`src/rtl/task_poll_scheduler_if.sv`:
```
// task_poll_scheduler_if
//   Bundles the task-control, configuration and resource-handshake signals of
//   task_poll_scheduler. Clock and reset are kept as plain ports on the block.
//
//   i_en          per-task enable mask
//   i_cfg_we      period write strobe
//   i_cfg_addr    task index for a period write
//   i_cfg_period  period in base ticks (0 disables the task)
//   i_done        resource finished the current job (one-cycle pulse)
//   o_start       one-cycle start pulse to the resource
//   o_sel         index of the granted task
//   o_busy        high while a job is outstanding
//   o_timeout     one-cycle pulse when a job is abandoned
//   o_overrun     sticky per-task overrun flags
//
//   master: the host / resource side; slave: the scheduler.
interface task_poll_scheduler_if #(
    parameter int unsigned C_N    = 4,
    parameter int unsigned C_BITS = 16
) ();
    logic [C_N-1:0]    i_en;
    logic              i_cfg_we;
    logic [2:0]        i_cfg_addr;
    logic [C_BITS-1:0] i_cfg_period;
    logic              i_done;
    logic              o_start;
    logic [2:0]        o_sel;
    logic              o_busy;
    logic              o_timeout;
    logic [C_N-1:0]    o_overrun;

    modport master (
        output i_en, i_cfg_we, i_cfg_addr, i_cfg_period, i_done,
        input  o_start, o_sel, o_busy, o_timeout, o_overrun
    );

    modport slave (
        input  i_en, i_cfg_we, i_cfg_addr, i_cfg_period, i_done,
        output o_start, o_sel, o_busy, o_timeout, o_overrun
    );
endinterface

```
`src/rtl/task_poll_scheduler.sv`:
```
// task_poll_scheduler
//   Shares one slow resource among C_N periodic tasks. A prescaler produces a
//   base tick every C_TICK_DIV cycles; each task counts its programmed period in
//   ticks and raises a pending request on expiry. A round-robin arbiter grants
//   one request at a time, pulses o_start and waits for i_done or for C_TMO
//   ticks before it grants again.
//
//   i_clk   clock
//   i_rst   synchronous active-high reset
//   io_bus  task_poll_scheduler_if slave modport (enables, period config,
//           done in; start/sel/busy/timeout/overrun out)
module task_poll_scheduler #(
    parameter int unsigned C_N        = 4,
    parameter int unsigned C_BITS     = 16,
    parameter int unsigned C_TICK_DIV = 1000,
    parameter int unsigned C_TMO      = 255
) (
    input  logic                 i_clk,
    input  logic                 i_rst,
    task_poll_scheduler_if.slave io_bus
);
    localparam int unsigned C_PW = $clog2(C_TICK_DIV);
    localparam int unsigned C_TW = (C_TMO > 255) ? $clog2(C_TMO + 1) : 8;

    typedef enum logic [1:0] {
        StIdle  = 2'd0,
        StStart = 2'd1,
        StWait  = 2'd2
    } t_state;

    logic [C_PW-1:0]   r_presc;
    logic [C_BITS-1:0] r_period [C_N];
    logic [C_BITS-1:0] r_cnt    [C_N];
    logic [C_N-1:0]    r_pend;
    logic [C_N-1:0]    r_ovr;
    logic [2:0]        r_rr;
    logic [2:0]        r_sel;
    t_state            r_state;
    logic              r_start;
    logic              r_busy;
    logic              r_timeout;
    logic [C_TW-1:0]   r_tmo;

    logic              w_tick;
    logic              w_wr_ok;
    logic              w_found;
    logic              w_grant;
    logic [2:0]        w_win;
    logic [3:0]        w_dist;
    logic [3:0]        w_best;

    assign w_tick  = (r_presc == '0);
    assign w_wr_ok = io_bus.i_cfg_we && ({1'b0, io_bus.i_cfg_addr} < 4'(C_N));

    // Round-robin pick: pending task with the smallest distance past r_rr.
    always_comb begin
        w_found = 1'b0;
        w_win   = '0;
        w_best  = '1;
        w_dist  = '0;
        for (int k = 0; k < C_N; k++) begin
            w_dist = (3'(k) >= r_rr) ? (4'(k) - {1'b0, r_rr})
                                     : (4'(k) + 4'(C_N) - {1'b0, r_rr});
            if (r_pend[k] && (!w_found || (w_dist < w_best))) begin
                w_found = 1'b1;
                w_best  = w_dist;
                w_win   = 3'(k);
            end
        end
    end

    assign w_grant = (r_state == StIdle) && w_found;

    always_ff @(posedge i_clk) begin
        if (i_rst || w_tick) begin
            r_presc <= C_PW'(C_TICK_DIV - 1);
        end else begin
            r_presc <= r_presc - 1'b1;
        end
    end

    always_ff @(posedge i_clk) begin
        if (i_rst) begin
            for (int k = 0; k < C_N; k++) begin
                r_period[k] <= '0;
                r_cnt[k]    <= '0;
            end
            r_pend <= '0;
            r_ovr  <= '0;
        end else begin
            for (int k = 0; k < C_N; k++) begin
                if (w_wr_ok && (io_bus.i_cfg_addr == 3'(k))) begin
                    r_period[k] <= io_bus.i_cfg_period;
                    r_cnt[k]    <= io_bus.i_cfg_period - 1'b1;
                    r_pend[k]   <= 1'b0;
                    r_ovr[k]    <= 1'b0;
                end else if (!io_bus.i_en[k]) begin
                    r_pend[k] <= 1'b0;
                end else if ((r_period[k] != '0) && w_tick && (r_cnt[k] == '0)) begin
                    r_cnt[k]  <= r_period[k] - 1'b1;
                    r_pend[k] <= 1'b1;
                    // A grant in this same cycle services the old request.
                    if (r_pend[k] && !(w_grant && (w_win == 3'(k)))) begin
                        r_ovr[k] <= 1'b1;
                    end
                end else begin
                    if ((r_period[k] != '0) && w_tick) begin
                        r_cnt[k] <= r_cnt[k] - 1'b1;
                    end
                    if (w_grant && (w_win == 3'(k))) begin
                        r_pend[k] <= 1'b0;
                    end
                end
            end
        end
    end

    always_ff @(posedge i_clk) begin
        if (i_rst) begin
            r_state   <= StIdle;
            r_rr      <= '0;
            r_sel     <= '0;
            r_start   <= 1'b0;
            r_busy    <= 1'b0;
            r_timeout <= 1'b0;
            r_tmo     <= '0;
        end else begin
            r_start   <= 1'b0;
            r_timeout <= 1'b0;
            case (r_state)
                StIdle: begin
                    if (w_grant) begin
                        r_sel   <= w_win;
                        r_rr    <= (w_win == 3'(C_N - 1)) ? 3'd0 : (w_win + 3'd1);
                        r_start <= 1'b1;
                        r_busy  <= 1'b1;
                        r_state <= StStart;
                    end
                end
                StStart: begin
                    r_tmo   <= C_TW'(C_TMO);
                    r_state <= StWait;
                end
                StWait: begin
                    // i_done wins over a timeout landing in the same cycle.
                    if (io_bus.i_done) begin
                        r_busy  <= 1'b0;
                        r_state <= StIdle;
                    end else if (w_tick) begin
                        r_tmo <= r_tmo - 1'b1;
                        if (r_tmo == C_TW'(1)) begin
                            r_timeout <= 1'b1;
                            r_busy    <= 1'b0;
                            r_state   <= StIdle;
                        end
                    end
                end
                default: begin
                    r_busy  <= 1'b0;
                    r_state <= StIdle;
                end
            endcase
        end
    end

    assign io_bus.o_start   = r_start;
    assign io_bus.o_sel     = r_sel;
    assign io_bus.o_busy    = r_busy;
    assign io_bus.o_timeout = r_timeout;
    assign io_bus.o_overrun = r_ovr;
endmodule

```
`src/flat_wrapper.sv`:
```
// flat-port wrapper written by rule: the top's interface ports become plain ports
module task_poll_scheduler_flat 
#(
    parameter int unsigned C_N        = 4,
    parameter int unsigned C_BITS     = 16,
    parameter int unsigned C_TICK_DIV = 1000,
    parameter int unsigned C_TMO      = 255
)
  (i_clk, i_rst, io_bus_i_en, io_bus_i_cfg_we, io_bus_i_cfg_addr, io_bus_i_cfg_period, io_bus_i_done, io_bus_o_start, io_bus_o_sel, io_bus_o_busy, io_bus_o_timeout, io_bus_o_overrun);
  task_poll_scheduler_if #(.C_N(C_N), .C_BITS(C_BITS)) io_bus_i ();
  input  logic i_clk;
  input  logic i_rst;
  input wire logic [$bits(io_bus_i.i_en)-1:0] io_bus_i_en;
  input wire logic [$bits(io_bus_i.i_cfg_we)-1:0] io_bus_i_cfg_we;
  input wire logic [$bits(io_bus_i.i_cfg_addr)-1:0] io_bus_i_cfg_addr;
  input wire logic [$bits(io_bus_i.i_cfg_period)-1:0] io_bus_i_cfg_period;
  input wire logic [$bits(io_bus_i.i_done)-1:0] io_bus_i_done;
  output wire logic [$bits(io_bus_i.o_start)-1:0] io_bus_o_start;
  output wire logic [$bits(io_bus_i.o_sel)-1:0] io_bus_o_sel;
  output wire logic [$bits(io_bus_i.o_busy)-1:0] io_bus_o_busy;
  output wire logic [$bits(io_bus_i.o_timeout)-1:0] io_bus_o_timeout;
  output wire logic [$bits(io_bus_i.o_overrun)-1:0] io_bus_o_overrun;
  assign io_bus_i.i_en = io_bus_i_en;
  assign io_bus_i.i_cfg_we = io_bus_i_cfg_we;
  assign io_bus_i.i_cfg_addr = io_bus_i_cfg_addr;
  assign io_bus_i.i_cfg_period = io_bus_i_cfg_period;
  assign io_bus_i.i_done = io_bus_i_done;
  assign io_bus_o_start = io_bus_i.o_start;
  assign io_bus_o_sel = io_bus_i.o_sel;
  assign io_bus_o_busy = io_bus_i.o_busy;
  assign io_bus_o_timeout = io_bus_i.o_timeout;
  assign io_bus_o_overrun = io_bus_i.o_overrun;
  task_poll_scheduler #(.C_N(C_N), .C_BITS(C_BITS), .C_TICK_DIV(C_TICK_DIV), .C_TMO(C_TMO)) u_core (.i_clk(i_clk), .i_rst(i_rst), .io_bus(io_bus_i));
endmodule
```
`config.mk`:
```
export PLATFORM = asap7
export DESIGN_NAME = task_poll_scheduler_flat
export DESIGN_NICKNAME = d
export VERILOG_FILES = /design/src/rtl/task_poll_scheduler_if.sv /design/src/rtl/task_poll_scheduler.sv /design/src/flat_wrapper.sv
export SDC_FILE = /design/constraint.sdc
export NUM_CORES = 1
export LEC_CHECK = 0
export ABC_AREA = 1
export BUFFER_PORTS_ARGS = -buffer_cell BUFx2_ASAP7_75t_R
export CORE_UTILIZATION = 63
export CORNER = TC
export DETAILED_ROUTE_END_ITERATION = 8
export PLACE_DENSITY = 0.83
export SKIP_LAST_GASP = 1
export SLEW_MARGIN = 20
export SYNTH_ARGS = -nofsm -noshare
export SYNTH_HDL_FRONTEND = slang
export SYNTH_SLANG_ARGS = --single-unit
export TNS_END_PERCENT = 100
```
`constraint.sdc`:
```
# times in ps, capacitances in fF
create_clock -name i_clk -period 486 [get_ports i_clk]
set_input_delay 24.3 -clock i_clk [delete_from_list [all_inputs] [get_ports i_clk]]
set_output_delay 24.3 -clock i_clk [all_outputs]
set_load 2 [all_outputs]
```
==> run_summary.xml, run 1 <==
<?xml version="1.0" encoding="UTF-8"?>
<metrics>
  <group name="timing">
    <metric name="final.min_clock_period" unit="ps">422</metric>
    <metric name="min_period_over_period" unit="%">86.8</metric>
    <metric name="max-slew-margin-rel" unit="%">50.0</metric>
    <metric name="timing.setup.tns" unit="ps">0</metric>
    <metric name="tightestPinTransition" unit="ps">160</metric>
    <metric name="drv_slew" unit="">0</metric>
    <metric name="timing.final.hold_violations" unit="">0</metric>
    <metric name="fin_skew" unit="ps">6.97</metric>
    <metric name="timing.fmax" unit="GHz">2.37</metric>
    <metric name="grt_setup_unrepaired" unit="">no</metric>
    <metric name="setup_viol" unit="">0</metric>
  </group>
  <group name="drt">
    <metric name="wirelength" unit="um">3400</metric>
    <metric name="wl_m4" unit="um">449</metric>
    <metric name="routedLengthm2" unit="um">1190</metric>
    <metric name="ant_nets" unit="">0</metric>
    <metric name="routed-wl-m3" unit="um">1730</metric>
    <metric name="drt_drc_violations_left" unit="">0</metric>
    <metric name="detailedRoute.firstPassIterationCount" unit="">4</metric>
    <metric name="routed-via-count" unit="">11502</metric>
    <metric name="drt-wirelength-per-cell" unit="um">2.22</metric>
    <metric name="initialDrtViolationCount" unit="">192</metric>
    <metric name="drt-vias-per-instance" unit="">7.52</metric>
  </group>
  <group name="global_routing">
    <metric name="use_m3" unit="%">26.9</metric>
    <metric name="global_route.peak_usage_layer" unit="">M2</metric>
    <metric name="grt_pass1_vias" unit="">10619</metric>
    <metric name="grt.m2_usage" unit="%">28.8</metric>
    <metric name="grt_pass1_wl" unit="um">5320</metric>
    <metric name="grt_max_degree" unit="">24</metric>
    <metric name="m4_usage" unit="%">4.65</metric>
    <metric name="track_usage" unit="%">12.8</metric>
    <metric name="overflow" unit="">0</metric>
  </group>
  <group name="place">
    <metric name="place_congestion" unit="">0.599</metric>
    <metric name="post-dp-hpwl" unit="um">2440</metric>
    <metric name="postPlaceCellArea" unit="um^2">169</metric>
    <metric name="numPortBuffers" unit="">35</metric>
  </group>
  <group name="synth">
    <metric name="postSynthRegisterBits" unit="">163</metric>
    <metric name="synth.largest_area_cell" unit="">DFFHQNx1_ASAP7_75t_R</metric>
    <metric name="postSynth.topFlopCell" unit="">DFFHQNx1_ASAP7_75t_R</metric>
    <metric name="synthesized_area" unit="um^2">165</metric>
    <metric name="netlist_instances" unit="">1328</metric>
    <metric name="ys_async_sr_fraction" unit="%">0</metric>
    <metric name="synth.area.top_cells" unit="">DFFHQNx1_ASAP7_75t_R, OAI21x1_ASAP7_75t_R, NAND2x1_ASAP7_75t_R</metric>
    <metric name="post_synth_num_cell_types" unit="">36</metric>
    <metric name="synth_largest_type_area_fraction" unit="%">28.8</metric>
    <metric name="syn-mean-instance-area" unit="um^2">0.124</metric>
    <metric name="yosys_warnings" unit="">1</metric>
    <metric name="syn_nets" unit="">1355</metric>
    <metric name="ys_seq_area_share" unit="%">28.8</metric>
  </group>
  <group name="setup_path">
    <metric name="crit_start" unit="">u_core.r_period[3][0]</metric>
    <metric name="regToRegSetupSlack" unit="ps">64</metric>
    <metric name="critical-path-slowest-cell" unit="">DFFHQNx1_ASAP7_75t_R</metric>
    <metric name="crit_path_cell_trace" unit="">NAND2x1 -&gt; NOR2x2 -&gt; NAND3x1 -&gt; NOR3x1 -&gt; NAND2x1 -&gt; OAI21x1 -&gt; NOR2x2 -&gt; NAND2x1 -&gt; INVx3 -&gt; OAI21x1 -&gt; NAND3x1</metric>
    <metric name="reg2reg_depth" unit="">11</metric>
    <metric name="worst-path-max-fanout" unit="">15</metric>
    <metric name="cell_family_with_the_largest_share_of_critical_path_delay" unit="">simple AND/OR/NAND/NOR gates</metric>
    <metric name="worstPathRequired" unit="ps">558</metric>
    <metric name="critical_path_cell_count" unit="">11</metric>
    <metric name="r2r-start" unit="">u_core.r_period[3][0]</metric>
    <metric name="timing_worst_setup_path_type" unit="">reg2reg</metric>
    <metric name="timing.critical_path.from_type" unit="">flip-flop</metric>
    <metric name="worst_r2r_endpoint" unit="">u_core.r_cnt[3][7]</metric>
    <metric name="worst-path-buf-inv" unit="">1</metric>
    <metric name="timing.critical_path.to" unit="">u_core.r_cnt[3][7]</metric>
    <metric name="worst_path_largest_cell_delay" unit="ps">62</metric>
    <metric name="worst-endpoint-arrival" unit="ps">494</metric>
    <metric name="critPathMostFrequentCell" unit="">NAND2x1_ASAP7_75t_R</metric>
    <metric name="endpoint_kind" unit="">flip-flop</metric>
  </group>
  <group name="pwr">
    <metric name="worst_ir_drop_vdd" unit="mV">3.65</metric>
    <metric name="power.leakage" unit="nW">162</metric>
    <metric name="power_density" unit="nW/um^2">5770</metric>
  </group>
  <group name="cells_and_area">
    <metric name="drive_gt1_share" unit="%">24.8</metric>
    <metric name="final_net_count" unit="">1426</metric>
    <metric name="insertedDiodeCount" unit="">0</metric>
    <metric name="synthToLayoutAreaGrowth" unit="%">8.10</metric>
    <metric name="filler_cell_count" unit="">1279</metric>
    <metric name="finalInstanceArea" unit="um^2">178</metric>
  </group>
  <group name="floorplan">
    <metric name="core.rowCount" unit="">59</metric>
    <metric name="top_level_ports" unit="">37</metric>
    <metric name="initial_utilization" unit="%">64.1</metric>
    <metric name="fp.dieW" unit="um">18.2</metric>
    <metric name="die_h" unit="um">18.2</metric>
    <metric name="fp.coreArea" unit="um^2">257</metric>
    <metric name="die-area" unit="um^2">330</metric>
  </group>
  <group name="cts">
    <metric name="cts_root_buffer" unit="">BUFx4_ASAP7_75t_R</metric>
    <metric name="cts_buffers" unit="">17</metric>
    <metric name="cts.sink_count" unit="">163</metric>
    <metric name="clk_path_buf_depth" unit="">2</metric>
    <metric name="clock_insertion_delay_at_the_later_pin_of_the_skew_report" unit="ps">88</metric>
    <metric name="cts_repair_resize_count" unit="">0</metric>
    <metric name="cts.htree.levels" unit="">4</metric>
    <metric name="cts_tree" unit="">built</metric>
    <metric name="path_clk_slew" unit="ps">17</metric>
  </group>
  <group name="worst_hold_path">
    <metric name="hp-class" unit="">in2reg</metric>
  </group>
  <group name="flow_run">
    <metric name="timing.max_cap.violations" unit="">0</metric>
  </group>
  <group name="status">
    <metric name="run_status" unit="">completed</metric>
  </group>
</metrics>
## layout by cell type, fill, tap and decap left out, types with 22 or more instances in the layout
master                  n
AO21x1_ASAP7_75t_R     54
NAND2x1_ASAP7_75t_R   159
NOR2x1_ASAP7_75t_R    111
BUFx2_ASAP7_75t_R      80
INVx1_ASAP7_75t_R     167
AOI21x1_ASAP7_75t_R    67
AND2x2_ASAP7_75t_R     63
AND3x1_ASAP7_75t_R     24
XOR2x2_ASAP7_75t_R     81
NAND3x1_ASAP7_75t_R    43
DFFHQNx1_ASAP7_75t_R  163
AO22x1_ASAP7_75t_R     60
OA21x2_ASAP7_75t_R     26
OAI21x1_ASAP7_75t_R   128
NOR3x1_ASAP7_75t_R     22
## per-stage QoR
step	worst slack (ps)	instances	hold WS (ps)	utilization (%)	total power, mW
2_1_floorplan	129	1328	31.4	-	0.613
3_3_place_gp	80.8	1454	55.9	65.6	0.636
3_5_place_dp	70.4	1454	57.0	65.6	0.638
4_1_cts	68.1	1527	0.601	69.2	1.03
5_1_grt	48.0	1530	3.57	69.3	1.05
6_report	64.2	1530	5.74	69.3	1.03
## cell families (layout without fill, tap and decap cells)
kind of cell	count (synthesis)	after routing	synth area share, %
AO/OA/AOI/OAI	354	354	24.6
XOR/XNOR	88	88	8.56
buffers and inverters	218	302	6.89
flip-flops	163	163	28.8
other	1	1	0.0265
AND/OR/NAND/NOR	504	504	31.1
## worst reg2reg max path, stage by stage, from the launching register on
cell and delay, ps:
DFFHQNx1_ASAP7_75t_R 62, NAND2x1_ASAP7_75t_R 35, NOR2x2_ASAP7_75t_R 30, NAND3x1_ASAP7_75t_R 33
NOR3x1_ASAP7_75t_R 24, NAND2x1_ASAP7_75t_R 23, OAI21x1_ASAP7_75t_R 19, NOR2x2_ASAP7_75t_R 49
NAND2x1_ASAP7_75t_R 50, INVx3_ASAP7_75t_R 40, OAI21x1_ASAP7_75t_R 24, NAND3x1_ASAP7_75t_R 21
## state kept, by name (all words and copies together) (netlist names)
name / count
u_core.r_cnt: 64
u_core.r_rr: 2
u_core.r_state: 2
u_core.r_presc: 10
u_core.io_bus.o_start: 1
u_core.io_bus.o_timeout: 1
u_core.r_period: 64
u_core.io_bus.o_overrun: 4
u_core.io_bus.o_busy: 1
u_core.io_bus.o_sel: 2
u_core.r_pend: 4
u_core.r_tmo: 8
## layout make-up
cell class | instances | area [um^2] | area share [%]
clock buffers | 23 | 4.93 | 2.77
clock inverters | 9 | 1.34 | 0.753
tie cells | 1 | 0.0437 | 0.0245
multi-input cells | 946 | 106 | 59.4
flip-flops and latches | 163 | 47.5 | 26.7
inverters | 174 | 7.76 | 4.35
well taps | 118 | 3.44 | 1.93
repair buffers | 96 | 7.25 | 4.07
## repair_timing
action	in CTS	in global routing
endpoints found under the hold margin	70	3
hold buffers	41	3
setup buffers	0	0
## power breakdown
group          internal [mW]  switching (mW)  leakage, nW
logic                 0.0862           0.130          118
registers              0.408         0.00785         35.8
clock network          0.224           0.172         8.61
## how the worst min path moves through the flow
| stage | slack [ps] | endpoint | cells past startpoint | start |
|---|---|---|---|---|
| after floorplan | 31 | u_core.r_period[0][0] | 1 | io_bus_i_cfg_period[0] |
| after global placement | 56 | u_core.io_bus.o_overrun[3] | 1 | u_core.io_bus.o_overrun[3] |
| after detailed placement | 57 | u_core.io_bus.o_overrun[3] | 1 | u_core.io_bus.o_overrun[3] |
| after CTS | 0.6 | u_core.r_period[0][3] | 4 | io_bus_i_cfg_period[3] |
| after global routing | 4 | u_core.r_state[1] | 5 | io_bus_i_done |
| final | 6 | u_core.r_state[1] | 5 | io_bus_i_done |
## routing by layer
layer / vias up / part of all wire (%)
M2: 6285 / 35
M4: 35 / 13
M7: - / 0
M1: 4520 / -
M5: 0 / 0.94
M3: 662 / 51
M6: 0 / 0
## cell usage after synthesis, types with 6 or more instances
cell type	instances
AO21x1_ASAP7_75t_R	54
OA21x2_ASAP7_75t_R	26
DFFHQNx1_ASAP7_75t_R	163
AND3x1_ASAP7_75t_R	24
OR3x1_ASAP7_75t_R	18
BUFx3_ASAP7_75t_R	7
AOI21x1_ASAP7_75t_R	67
NOR3x1_ASAP7_75t_R	22
AND4x1_ASAP7_75t_R	10
XNOR2x2_ASAP7_75t_R	7
INVx1_ASAP7_75t_R	167
NAND2x2_ASAP7_75t_R	10
OR2x2_ASAP7_75t_R	11
AO22x1_ASAP7_75t_R	60
NOR2x1_ASAP7_75t_R	111
OR4x1_ASAP7_75t_R	19
BUFx2_ASAP7_75t_R	33
XOR2x2_ASAP7_75t_R	81
NOR2x2_ASAP7_75t_R	9
OAI22x1_ASAP7_75t_R	6
OAI21x1_ASAP7_75t_R	128
NAND3x1_ASAP7_75t_R	43
AND2x2_ASAP7_75t_R	63
NAND2x1_ASAP7_75t_R	159
Note: power is estimated with default switching activity, not from simulation.
==> run 2: changes to the inputs <==
--- a/config.mk
+++ b/config.mk
@@ -7,6 +7,7 @@
 export LEC_CHECK = 0
 export ABC_AREA = 1
 export BUFFER_PORTS_ARGS = -buffer_cell BUFx2_ASAP7_75t_R
+export CAP_MARGIN = 20
 export CORE_UTILIZATION = 63
 export CORNER = TC
 export DETAILED_ROUTE_END_ITERATION = 8
==> constraint.sdc (replaced) <==
# times in ps, capacitances in fF
create_clock -name i_clk -period 480 [get_ports i_clk]
set_input_delay 24 -clock i_clk [delete_from_list [all_inputs] [get_ports i_clk]]
set_output_delay 24 -clock i_clk [all_outputs]
set_load 2 [all_outputs]
==> run_summary.xml, run 2 (synthesis results as in run 1) <==
<?xml version="1.0" encoding="UTF-8"?>
<metrics>
  <group name="timing">
    <metric name="setup_viol" unit="">0</metric>
    <metric name="max-slew-margin-rel" unit="%">48.9</metric>
    <metric name="timing.setup.tns" unit="ps">0</metric>
    <metric name="timing.fmax" unit="GHz">2.40</metric>
    <metric name="fin_skew" unit="ps">7.19</metric>
    <metric name="timing.final.hold_violations" unit="">0</metric>
    <metric name="tightestPinTransition" unit="ps">164</metric>
    <metric name="grt_setup_unrepaired" unit="">no</metric>
    <metric name="drv_slew" unit="">0</metric>
    <metric name="min_period_over_period" unit="%">86.7</metric>
    <metric name="final.min_clock_period" unit="ps">416</metric>
  </group>
  <group name="setup_path">
    <metric name="reg2reg_depth" unit="">11</metric>
    <metric name="critical-path-slowest-cell" unit="">DFFHQNx1_ASAP7_75t_R</metric>
    <metric name="worst-endpoint-arrival" unit="ps">488</metric>
    <metric name="cell_family_with_the_largest_share_of_critical_path_delay" unit="">simple AND/OR/NAND/NOR gates</metric>
    <metric name="timing.critical_path.from_type" unit="">flip-flop</metric>
    <metric name="worst_r2r_endpoint" unit="">u_core.r_cnt[3][4]</metric>
    <metric name="worst-path-max-fanout" unit="">15</metric>
    <metric name="worst_path_largest_cell_delay" unit="ps">63</metric>
    <metric name="endpoint_kind" unit="">flip-flop</metric>
    <metric name="timing_worst_setup_path_type" unit="">reg2reg</metric>
    <metric name="critPathMostFrequentCell" unit="">NAND2x1_ASAP7_75t_R</metric>
    <metric name="crit_path_cell_trace" unit="">NAND2x1 -&gt; NOR2x2 -&gt; NAND3x1 -&gt; NOR3x1 -&gt; NAND2x1 -&gt; OAI21x1 -&gt; NOR2x2 -&gt; NAND2x1 -&gt; INVx3 -&gt; OAI21x1 -&gt; NAND3x1</metric>
    <metric name="worstPathRequired" unit="ps">552</metric>
    <metric name="regToRegSetupSlack" unit="ps">64</metric>
    <metric name="r2r-start" unit="">u_core.r_period[3][0]</metric>
    <metric name="worst-path-buf-inv" unit="">1</metric>
  </group>
  <group name="status">
    <metric name="run_status" unit="">completed</metric>
  </group>
  <group name="global_routing">
    <metric name="grt_pass1_wl" unit="um">5320</metric>
    <metric name="track_usage" unit="%">12.8</metric>
    <metric name="grt_pass1_vias" unit="">10643</metric>
    <metric name="grt_max_degree" unit="">24</metric>
    <metric name="overflow" unit="">0</metric>
  </group>
  <group name="place">
    <metric name="place_congestion" unit="">0.595</metric>
    <metric name="post-dp-hpwl" unit="um">2440</metric>
    <metric name="numPortBuffers" unit="">35</metric>
    <metric name="postPlaceCellArea" unit="um^2">169</metric>
    <metric name="place.detailed.instances" unit="">1455</metric>
  </group>
  <group name="drt">
    <metric name="drt-wirelength-per-cell" unit="um">2.21</metric>
    <metric name="wirelength" unit="um">3380</metric>
    <metric name="drt_drc_violations_left" unit="">0</metric>
    <metric name="initialDrtViolationCount" unit="">153</metric>
    <metric name="detailedRoute.firstPassIterationCount" unit="">4</metric>
    <metric name="routed-via-count" unit="">11415</metric>
    <metric name="drt-vias-per-instance" unit="">7.45</metric>
    <metric name="ant_nets" unit="">0</metric>
  </group>
  <group name="worst_hold_path">
    <metric name="holdPathEnd" unit="">u_core.io_bus.o_overrun[3]</metric>
    <metric name="number_of_cells_on_the_worst_hold_path" unit="">5</metric>
    <metric name="hp-class" unit="">in2reg</metric>
    <metric name="launch_point_of_the_worst_hold_path" unit="">io_bus_i_en[3]</metric>
  </group>
  <group name="cts">
    <metric name="cts.htree.levels" unit="">4</metric>
    <metric name="clock_insertion_delay_at_the_later_pin_of_the_skew_report" unit="ps">89</metric>
    <metric name="cts_repair_resize_count" unit="">0</metric>
    <metric name="path_clk_slew" unit="ps">19</metric>
    <metric name="postCtsSetupRepairBufs" unit="">0</metric>
    <metric name="cts_root_buffer" unit="">BUFx4_ASAP7_75t_R</metric>
    <metric name="cts_tree" unit="">built</metric>
    <metric name="hold_buffers" unit="">46</metric>
    <metric name="cts_buffers" unit="">17</metric>
    <metric name="cts.sink_count" unit="">163</metric>
    <metric name="clk_path_buf_depth" unit="">2</metric>
  </group>
  <group name="pwr">
    <metric name="power_density" unit="nW/um^2">5710</metric>
    <metric name="cellInternalPower" unit="uW">695</metric>
    <metric name="net-switching-power" unit="uW">328</metric>
    <metric name="final_total_pwr" unit="mW">1.02</metric>
    <metric name="power_switching_share" unit="%">32.1</metric>
    <metric name="clock_power_share" unit="%">37.5</metric>
    <metric name="power.leakage" unit="nW">162</metric>
    <metric name="power_frac_seq" unit="%">41.1</metric>
    <metric name="worst_ir_drop_vdd" unit="mV">3.75</metric>
    <metric name="share_comb_of_total_power" unit="%">21.4</metric>
  </group>
  <group name="floorplan">
    <metric name="initial_utilization" unit="%">64.1</metric>
    <metric name="fp.dieW" unit="um">18.2</metric>
    <metric name="top_level_ports" unit="">37</metric>
    <metric name="die_h" unit="um">18.2</metric>
    <metric name="fp.coreArea" unit="um^2">257</metric>
    <metric name="core.rowCount" unit="">59</metric>
    <metric name="die-area" unit="um^2">330</metric>
  </group>
  <group name="cells_and_area">
    <metric name="finalInstanceArea" unit="um^2">179</metric>
    <metric name="commonest_cells_after_routing_fill_and_taps_aside" unit="">INVx1_ASAP7_75t_R, DFFHQNx1_ASAP7_75t_R, NAND2x1_ASAP7_75t_R</metric>
    <metric name="insertedDiodeCount" unit="">0</metric>
    <metric name="finalCoreUtilization" unit="%">69.7</metric>
    <metric name="filler_cell_count" unit="">1272</metric>
    <metric name="largest_registers" unit="">u_core.r_cnt: 64 flops, u_core.r_period: 64 flops, u_core.r_presc: 10 flops</metric>
    <metric name="synthToLayoutAreaGrowth" unit="%">8.70</metric>
    <metric name="fin_cells" unit="">1533</metric>
    <metric name="final_net_count" unit="">1429</metric>
    <metric name="multiInputGateArea" unit="um^2">106</metric>
    <metric name="ff_latch_area" unit="um^2">47.5</metric>
    <metric name="final_common_cell" unit="">INVx1_ASAP7_75t_R</metric>
    <metric name="drive_gt1_share" unit="%">24.9</metric>
  </group>
  <group name="flow_run">
    <metric name="timing.max_cap.violations" unit="">0</metric>
  </group>
</metrics>
## run 2: cell types whose count changed in the layout (fill, tap and decap cells not counted), sizes merged
cell,change
BUF,-1
CKINVDC,+5
INV,-1
## run 2: power by group through the flow
stage	Clock [mW]	Combinational, mW	Sequential, mW
after floorplan	0	0.187	0.434
after global placement	0	0.208	0.435
after detailed placement	0	0.210	0.435
after CTS	0.383	0.218	0.421
after global routing	0.396	0.228	0.420
final	0.383	0.219	0.420
## run 2: metrics by stage
step	hold WS, ps	worst slack (ps)
5_1_grt	2.21	49.8
3_5_place_dp	54.6	69.4
6_report	4.24	63.9
3_3_place_gp	55.8	79.4
4_1_cts	2.31	70.0
2_1_floorplan	31.1	123
## run 2: cell type report
class                      instances  area share [%]
multi-input combinational        946            59.1
sequential                       163            26.5
inverter                         174            4.33
timing repair buffer              99            4.21
clock buffer                      19            2.24
tap                              118            1.92
clock inverter                    13            1.65
tie                                1          0.0244
## run 2: metal layers
layer | routed length, um | share of wire [%] | GRT usage (%)
M5 | 23 | 0.68 | 1.32
M4 | 471 | 14 | 4.58
M7 | 0 | 0 | 0
M6 | 0 | 0 | 0
M3 | 1720 | 51 | 27.1
M2 | 1170 | 35 | 28.9
## run 2: how the worst max path moves through the flow
stage / startpoint / endpoint / slack [ps] / cells after the start
floorplan: u_core.r_cnt[2][0] / u_core.r_cnt[2][0] / 123 / 11
global placement: u_core.r_period[3][0] / u_core.r_cnt[3][2] / 79 / 11
detailed placement: u_core.r_period[3][0] / u_core.r_cnt[3][4] / 69 / 11
CTS: u_core.r_period[3][0] / u_core.r_cnt[3][4] / 70 / 11
global route: u_core.r_period[3][0] / u_core.r_cnt[3][14] / 50 / 11
finish: u_core.r_period[3][0] / u_core.r_cnt[3][4] / 64 / 11
## run 2: worst min-delay path, cell delays in order
cell and delay (ps):
BUFx2_ASAP7_75t_R 15, BUFx2_ASAP7_75t_R 19, AND2x2_ASAP7_75t_R 21, NAND3x1_ASAP7_75t_R 16, AOI21x1_ASAP7_75t_R 9
==> run 3: changes to the inputs <==
--- a/config.mk
+++ b/config.mk
@@ -8,10 +8,10 @@
 export ABC_AREA = 1
 export BUFFER_PORTS_ARGS = -buffer_cell BUFx2_ASAP7_75t_R
 export CAP_MARGIN = 20
-export CORE_UTILIZATION = 63
+export CORE_UTILIZATION = 68
 export CORNER = TC
 export DETAILED_ROUTE_END_ITERATION = 8
-export PLACE_DENSITY = 0.83
+export PLACE_DENSITY = 0.88
 export SKIP_LAST_GASP = 1
 export SLEW_MARGIN = 20
 export SYNTH_ARGS = -nofsm -noshare
==> constraint.sdc (replaced) <==
# times in ps, capacitances in fF
create_clock -name i_clk -period 505 [get_ports i_clk]
set_input_delay 25.25 -clock i_clk [delete_from_list [all_inputs] [get_ports i_clk]]
set_output_delay 25.25 -clock i_clk [all_outputs]
set_load 2 [all_outputs]
==> run_summary.xml, run 3 (synthesis results as in run 1) <==
<?xml version="1.0" encoding="UTF-8"?>
<metrics>
  <group name="status">
    <metric name="run_status" unit="">completed</metric>
  </group>
  <group name="floorplan">
    <metric name="core.rowCount" unit="">57</metric>
    <metric name="top_level_ports" unit="">37</metric>
    <metric name="die_h" unit="um">17.6</metric>
    <metric name="die-area" unit="um^2">309</metric>
    <metric name="fp.coreArea" unit="um^2">239</metric>
    <metric name="fp.dieW" unit="um">17.6</metric>
    <metric name="initial_utilization" unit="%">69.1</metric>
  </group>
  <group name="place">
    <metric name="place_congestion" unit="">0.605</metric>
    <metric name="post-dp-hpwl" unit="um">2450</metric>
    <metric name="numPortBuffers" unit="">35</metric>
    <metric name="place.detailed.instances" unit="">1446</metric>
  </group>
  <group name="timing">
    <metric name="timing.fmax" unit="GHz">2.27</metric>
    <metric name="tightestPinTransition" unit="ps">161</metric>
    <metric name="timing.setup.tns" unit="ps">0</metric>
    <metric name="max-slew-margin-rel" unit="%">49.7</metric>
    <metric name="grt_setup_unrepaired" unit="">no</metric>
    <metric name="drv_slew" unit="">0</metric>
    <metric name="setup_viol" unit="">0</metric>
    <metric name="timing.final.hold_violations" unit="">0</metric>
    <metric name="fin_skew" unit="ps">6.21</metric>
    <metric name="post_route_hold_slack" unit="ps">3.86</metric>
    <metric name="min_period_over_period" unit="%">87.1</metric>
    <metric name="final.min_clock_period" unit="ps">440</metric>
  </group>
  <group name="pwr">
    <metric name="power_density" unit="nW/um^2">5470</metric>
    <metric name="final_total_pwr" unit="uW">967</metric>
    <metric name="power.leakage" unit="nW">160</metric>
    <metric name="worst_ir_drop_vdd" unit="mV">2.35</metric>
  </group>
  <group name="global_routing">
    <metric name="track_usage" unit="%">13.6</metric>
    <metric name="grt_pass1_vias" unit="">10528</metric>
    <metric name="grt_max_degree" unit="">24</metric>
    <metric name="overflow" unit="">0</metric>
    <metric name="grt_pass1_wl" unit="um">5280</metric>
  </group>
  <group name="setup_path">
    <metric name="worst-path-max-fanout" unit="">13</metric>
    <metric name="timing_worst_setup_path_type" unit="">reg2reg</metric>
    <metric name="regToRegSetupSlack" unit="ps">65</metric>
    <metric name="timing.critical_path.from_type" unit="">flip-flop</metric>
    <metric name="worstPathRequired" unit="ps">581</metric>
    <metric name="reg2reg_depth" unit="">11</metric>
    <metric name="worst-endpoint-arrival" unit="ps">516</metric>
    <metric name="endpoint_kind" unit="">flip-flop</metric>
    <metric name="crit_path_cell_trace" unit="">NAND2x2 -&gt; NOR2x2 -&gt; AND2x4 -&gt; NAND3x2 -&gt; NOR2x2 -&gt; INVx1 -&gt; AOI21x1 -&gt; NAND3x1 -&gt; INVx1 -&gt; OAI21x1 -&gt; OAI21x1</metric>
    <metric name="critical-path-slowest-cell" unit="">NAND3x1_ASAP7_75t_R</metric>
    <metric name="worst_path_largest_cell_delay" unit="ps">76</metric>
  </group>
  <group name="cells_and_area">
    <metric name="commonest_cells_after_routing_fill_and_taps_aside" unit="">INVx1_ASAP7_75t_R, DFFHQNx1_ASAP7_75t_R, NAND2x1_ASAP7_75t_R</metric>
    <metric name="fin_cells" unit="">1518</metric>
    <metric name="drive_gt1_share" unit="%">24.4</metric>
    <metric name="filler_cell_count" unit="">1081</metric>
    <metric name="final_net_count" unit="">1420</metric>
    <metric name="largest_registers" unit="">u_core.r_cnt: 64 flops, u_core.r_period: 64 flops, u_core.r_presc: 10 flops</metric>
    <metric name="insertedDiodeCount" unit="">0</metric>
    <metric name="finalCoreUtilization" unit="%">74.2</metric>
    <metric name="synthToLayoutAreaGrowth" unit="%">7.37</metric>
    <metric name="final_common_cell" unit="">INVx1_ASAP7_75t_R</metric>
  </group>
  <group name="cts">
    <metric name="cts.htree.levels" unit="">4</metric>
    <metric name="clk_path_buf_depth" unit="">2</metric>
    <metric name="postCtsSetupRepairBufs" unit="">0</metric>
    <metric name="hold_buffers" unit="">40</metric>
    <metric name="cts_buffers" unit="">17</metric>
    <metric name="cts.sink_count" unit="">163</metric>
    <metric name="cts_root_buffer" unit="">BUFx4_ASAP7_75t_R</metric>
    <metric name="path_clk_slew" unit="ps">17</metric>
    <metric name="cts_repair_resize_count" unit="">0</metric>
    <metric name="clock_insertion_delay_at_the_later_pin_of_the_skew_report" unit="ps">87</metric>
    <metric name="cts_tree" unit="">built</metric>
  </group>
  <group name="drt">
    <metric name="ant_nets" unit="">0</metric>
    <metric name="detailedRoute.firstPassIterationCount" unit="">4</metric>
    <metric name="drt-wirelength-per-cell" unit="um">2.24</metric>
    <metric name="drt_drc_violations_left" unit="">0</metric>
    <metric name="wirelength" unit="um">3390</metric>
    <metric name="routed-via-count" unit="">11553</metric>
    <metric name="drt-vias-per-instance" unit="">7.61</metric>
    <metric name="initialDrtViolationCount" unit="">190</metric>
  </group>
  <group name="worst_hold_path">
    <metric name="number_of_cells_on_the_worst_hold_path" unit="">3</metric>
    <metric name="hp-class" unit="">in2reg</metric>
  </group>
  <group name="flow_run">
    <metric name="timing.max_cap.violations" unit="">0</metric>
  </group>
</metrics>
==> run 3: worst max-delay path, delay by kind of cell, from the launching register on <==
family          cells  cell delay, ps
simple gates        6             202
buf+inv             2              85
compound gates      3              68
flops               1              67
==> run 3: layer usage <==
metal	global-route usage (%)	wire [um]
M7	0	0
M6	0	0
M5	3.07	80
M4	3.26	415
M3	28.6	1740
M2	30.8	1160
==> run 3: worst paths after layout <==
check	from	end
max	u_core.r_presc[0]	u_core.r_cnt[2][15]
min	i_rst	u_core.io_bus.o_busy
max reg2reg	u_core.r_presc[0]	u_core.r_cnt[2][15]
min reg2reg	u_core.io_bus.o_overrun[3]	u_core.io_bus.o_overrun[3]
==> run 3: area by class of cell <==
class                   count  area, um^2  area share [%]
clock buffers              23        4.75            2.69
well taps                 114        3.32            1.88
tie cells                   1      0.0437          0.0247
repair buffers             90        6.75            3.81
flip-flops and latches    163        47.5            26.9
inverters                 174        7.76            4.38
multi-input cells         946         106            59.8
clock inverters             7       0.919           0.519
==> run 3: metrics by stage <==
| stage | setup WS (ps) | instance area [um^2] |
|---|---|---|
| 3_3_place_gp | 87.4 | 168 |
| 5_1_grt | 48.6 | 177 |
| 4_1_cts | 75.4 | 177 |
| 3_5_place_dp | 80.4 | 168 |
| 6_report | 65.4 | 177 |
| 2_1_floorplan | 148 | 165 |
==> run 3: report_power, final <==
group          switching [mW]  total, mW  internal [mW]  leakage, nW
clock                   0.155      0.359          0.203         8.00
sequential            0.00751      0.400          0.393         35.8
combinational           0.126      0.208         0.0825          117
total                   0.289      0.967          0.679          160
